## src/rtl/mult28x32.sv

```systemverilog
// ----------------------------------------------------------------------------
// mult28x32
//
// Signed 28 x 32 -> 60 bit multiplier with a registered product, used by the
// interpolation FIR datapath (one instance per channel, shared coefficient).
// The product is exact: no rounding, truncation or saturation. The consumer
// scales the result.
//
// Ports:
//   pclk     in   1   system clock, rising edge active
//   reset_n  in   1   asynchronous active-low reset, clears every register
//   a        in  28   signed multiplicand (sample slice)
//   b        in  32   signed multiplier (coefficient)
//   y        out 60   signed product a*b, registered
//
// Build option:
//   MULT28X32_PIPE_EN  when defined, a and b are registered before the
//                      multiplier (latency 2). Otherwise latency is 1.
// ----------------------------------------------------------------------------
module mult28x32 (
    input  logic        pclk,
    input  logic        reset_n,
    input  logic [27:0] a,
    input  logic [31:0] b,
    output logic [59:0] y
);

    logic [27:0] a_q;
    logic [31:0] b_q;

`ifdef MULT28X32_PIPE_EN
    always_ff @(posedge pclk or negedge reset_n) begin
        if (!reset_n) begin
            a_q <= '0;
            b_q <= '0;
        end else begin
            a_q <= a;
            b_q <= b;
        end
    end
`else
    assign a_q = a;
    assign b_q = b;
`endif

    // Partial-product decomposition:
    //   a = a_hi * 2^14 + a_lo   (a_hi signed 14 bits, a_lo unsigned 14 bits)
    //   b = b_hi * 2^16 + b_lo   (b_hi signed 16 bits, b_lo unsigned 16 bits)
    // Every term is formed in 60-bit two's complement, so the wrap-around of
    // the modulo-2^60 sum yields exactly the signed product.
    logic [59:0] a_hi_x;
    logic [59:0] a_lo_x;
    logic [59:0] b_hi_x;
    logic [59:0] b_lo_x;

    assign a_hi_x = {{46{a_q[27]}}, a_q[27:14]};
    assign a_lo_x = {46'b0, a_q[13:0]};
    assign b_hi_x = {{44{b_q[31]}}, b_q[31:16]};
    assign b_lo_x = {44'b0, b_q[15:0]};

    logic [59:0] pp_hh;
    logic [59:0] pp_hl;
    logic [59:0] pp_lh;
    logic [59:0] pp_ll;
    logic [59:0] product;

    assign pp_hh = a_hi_x * b_hi_x;
    assign pp_hl = a_hi_x * b_lo_x;
    assign pp_lh = a_lo_x * b_hi_x;
    assign pp_ll = a_lo_x * b_lo_x;

    assign product = (pp_hh << 30) + (pp_hl << 14) + (pp_lh << 16) + pp_ll;

    always_ff @(posedge pclk or negedge reset_n) begin
        if (!reset_n) begin
            y <= '0;
        end else begin
            y <= product;
        end
    end

endmodule

```

## config.mk

```make
export PLATFORM = asap7
export DESIGN_NAME = mult28x32
export DESIGN_NICKNAME = d
export VERILOG_FILES = /design/src/rtl/mult28x32.sv
export SDC_FILE = /design/constraint.sdc
export NUM_CORES = 2
export LEC_CHECK = 0
export CAP_MARGIN = 20
export CORE_MARGIN = 1
export CORE_UTILIZATION = 32
export CORNER = TC
export DETAILED_ROUTE_END_ITERATION = 16
export DONT_BUFFER_PORTS = 1
export SYNTH_ARGS = -nofsm -noshare
export SYNTH_HDL_FRONTEND = slang
export SYNTH_SLANG_ARGS = --single-unit
export TNS_END_PERCENT = 1
```

## constraint.sdc

```tcl
# times in ps, capacitances in fF
create_clock -name pclk -period 1640 [get_ports pclk]
set_input_delay 328 -clock pclk [delete_from_list [all_inputs] [get_ports pclk]]
set_output_delay 328 -clock pclk [all_outputs]
set_load 2 [all_outputs]
```

; ---- Yosys cells after proc, flatten, opt, wreduce, memory -nomap -nowiden
; Index checks and enable logic that the tools add are counted.
; Widths: inputs -> output; s select.
[word_totals]
reg_bits = 60
inputBits = 62
output_inout_bits = 60
[op_classes]
mul = 4
addsub = 3
[op_table]
columns = operator, count
row1 = $add 60x60->60, 2
row2 = $add 60x30->60, 1
row3 = $mul 14x16->30, 2
row4 = $mul 14x17->31, 1
row5 = $mul 15x16->31, 1

; ---- Logic depth before layout (Yosys ltp)
[depth]
word_depth = 4
mapped_depth = 45
mapped_depth_nobuf = 41

; ---- Worst setup path after synthesis
; No wires, ideal clock.
[synth_timing]
path_type = input to register
startpoint = in b[0]
endpoint = reg y[57]
arrival_time_ps = 1708.5
path_buffers = 4
cell_stages = 44
required_time_ps = 1621.1
slack_ps = -87.4
setup_time_ps = 18.9
path_cell_list = BUFx2 BUFx2 BUFx2 BUFx2 AND2x2 FAx1 INVx1 FAx1 INVx1 FAx1 OR3x1 INVx1 NOR2x1 FAx1 INVx1 FAx1 INVx1 FAx1 [8 not listed] FAx1 XNOR2x2 AO21x1 OR3x1 OA21x2 OA22x2 AOI211x1 OR3x1 AND5x1 AO221x1 AO32x1 AO32x1 AO211x2 AOI221x1 OR3x1 AND2x2 OA21x2 XNOR2x2
[synth_between]
elab_chain_len = 4
word_cells_on_any_way = 5
cone_classes = add/sub: 3 / mul: 2
[synth_rtl]
columns = element, line_no
row1 = start: declaration, 24  ; input logic [31:0] b,
row2 = $mul 14x17->31, 68  ; assign pp_hl = a_hi_x * b_lo_x;
row3 = $add 60x60->60 (2 in a row), 72  ; assign product = (pp_hh << 30) + (pp_hl << 14) + (pp_lh << 16) + pp_ll;
row4 = $add 60x30->60 (*), 72
row5 = via product[57], 65  ; logic [59:0] product;
row6 = end signal: assignment, 78  ; y <= product;
row7 = end: declaration, 25  ; output logic [59:0] y
; Mark *: on every way through the listed nets, which the timed path passes. The rest lies on a longest branch.

; ---- Worst setup path in the final report
[layout_timing]
startpoint = in b[19]
endpoint = reg y[57]
[layout_between]
elab_chain_len = 4
word_cells_on_any_way = 5
cone_classes = add/sub: 3 / mul: 2
[layout_rtl]
columns = element, line_no
row1 = $mul 14x16->30, 67  ; assign pp_hh = a_hi_x * b_hi_x;
row2 = $add 60x60->60, 72
row3 = $add 60x60->60 (*), 72
row4 = $add 60x30->60 (*), 72
row5 = via product[57], 65
; Marked as above.

==> impl_results.md <==
- DR vias/cell: 7.03
- Syn avg cell area: 0.108 um2
- WS Path Type: in2reg
- Std-Cell Rows: 158
- Setup ws final: 49.5 ps
- Share of cells above drive strength 1: 37.3%
- Final hold vios: 0
- Nets: 6,155
- Worst hold path class: in2async
- DRC: 0
- WL M3: 6.63 mm
- Top cell type's share of synthesized area: 26.7%
- Max reg flops: 60
- Detail Route Antenna Nets: 0
- Most frequent cell after synthesis: INVx1
- Reg with most FFs: y
- Initial core utilization: 32.1%
- Minimum clock period: 1590 ps
- Cell count after synthesis: 5,443
- Hpwl dp: 10.3 mm
- Final WL: 12.8 mm
- Post-synth top cells: INVx1, AND2x2, FAx1, XNOR2x2, BUFx2
- Clk sinks: 60
- Netlist area before placement: 586 um2
- Yosys top cell by area: FAx1
- IO Pins: 122
- Initial DRT Pass Iterations: 6
- Max layer used: M6
- Min Hold Slack: 251 ps
- Max_cap viols: 0
- Crit share post-route: 97.0%
- CTS tree: built
- ANT cells: 0
- Area of the core: 0.00182 mm2
- Synth warn: 1
- Number of buffers on the longest clock path: 2
- Die Span Y: 44.8 um
- Area Overhead vs Synth: 0.946%
- Crit path max fanout: 32
- # port buffers: 0
- # setup viols final: 0
- CP most frequent cell: FAx1
- Max Clock Freq: 629 MHz
- H-tree depth: 3
- Crit-path slowest cell: FAx1
- Cells after DPL: 5,703
- Die width: 44.8 um
- Number of buffers created by CTS: 9
- Vias in the first global route: 38,900
- Leading registers by flop count: y: 60 flops
- Critical path's largest stage delay: 66 ps
- Initial DRC Count: 850
- Cell variety after synth: 47
- Fraction of registers with async set/reset: 100%
- GRT Util Overall: 7.87%
- Routed M2 length: 4.58 mm
- Primary FF master, synth: DFFASRHQNx1
- Slew margin rel.: 27.4%
- Crit path launch type: input pin
- Critical Path RT: 1678 ps
- First-pass GRT wire length: 20.5 mm
- GP Congestion: 0.573
- Status: complete, no violations
- Sequential area share after synthesis: 3.88%
- CTS clk-pin slew, worst paths: 17 ps
- Worst endpoint data arrival time: 1628 ps
- Vias: 40,300
- Register area: 22.7 um2
- Dpl cell area: 587 um2
- Cell family with most CP delay: adder cells
- Pins Over Slew Limit: 0
- Crit path buf inv count: 4
- Global route total overflow: 0
- CTS Root Cell: BUFx16f
- Multi-input logic area: 482 um2
- RSZ-0062 raised after global routing: true
- Post-route cell area: 591 um2
- Largest net degree at the start of global routing: 61
- #FFs+latches synth: 60
- M4 wire len: 1.46 mm
- Fillers: 8,756
- Die ar.: 0.00201 mm2
- Synth area leaders: FAx1, AND2x2, XNOR2x2
- Pre-CTS WS: -44.1 ps
- Wire per inst: 2.24 um
- Cts hold-fix bufs: 0
- CP Capture Type: flop
- Worst Max-Slew Pin Slew: 232 ps
- Layout Cells excl Fill: 5,727
-- cells in the final DEF, fill, tap and decap left out, drive strengths merged, types with 78 or more instances in the layout --
master,count
AND2,922
AND3,162
AO21,121
BUF,88
FA,767
INV,1413
MAJ,124
NAND2,207
NOR2,148
OA21,87
OR2,78
OR3,96
XNOR2,395
XOR2,188
-- cell families (layout without fill, tap and decap cells) --
logic type	Yosys count	after routing	share of synthesized area, %
xor gates and xnor gates	583	583	16.0
and+or+nand+nor	1745	1745	26.7
AOI/OAI and AO/OA	490	490	10.0
DFF	60	60	3.88
other	1	60	0.00747
buffers and inverters	1673	1502	13.9
adders and majority gates	891	891	29.5
-- timing repair --
action,CTS,global route
setup buffers,0,8
setup endpoints to repair,0,10
resized for setup,0,1
-- stage by stage --
stage               util, %  TNS (ps)
floorplan                 -     -48.0
global placement       32.2      -270
detailed placement     32.2      -231
CTS                    32.4         0
global route           32.4     -8.76
finish                 32.4         0
-- layer usage --
metal,track usage [%],up-vias
M7,0,-
M6,0,0
M5,0.892,4
M4,2.48,127
M3,16.7,2151
M2,18.1,23800
M1,-,14200
-- how the worst max path moves through the flow --
stage,to,startpoint,slack (ps),depth (start not counted)
2_1_floorplan,y[57]$_DFF_PN0_,a[16],-15,41
3_3_place_gp,y[57]$_DFF_PN0_,a[18],-49,38
3_5_place_dp,y[57]$_DFF_PN0_,a[18],-44,38
4_1_cts,y[57]$_DFF_PN0_,a[18],15,38
5_1_grt,y[57]$_DFF_PN0_,a[17],-6,40
6_report,y[57]$_DFF_PN0_,b[19],50,39
-- cell type report --
cell class	count	area share, %
inverter	1407	10.4
clock buffer	9	0.488
tap	396	1.95
clock inverter	7	0.160
timing repair buffer	79	1.19
tie	60	0.444
multi-input combinational	3709	81.5
sequential	60	3.85
Power is not shown: default switching activity piles up to over one toggle a cycle in this logic, so the estimate is an artifact.
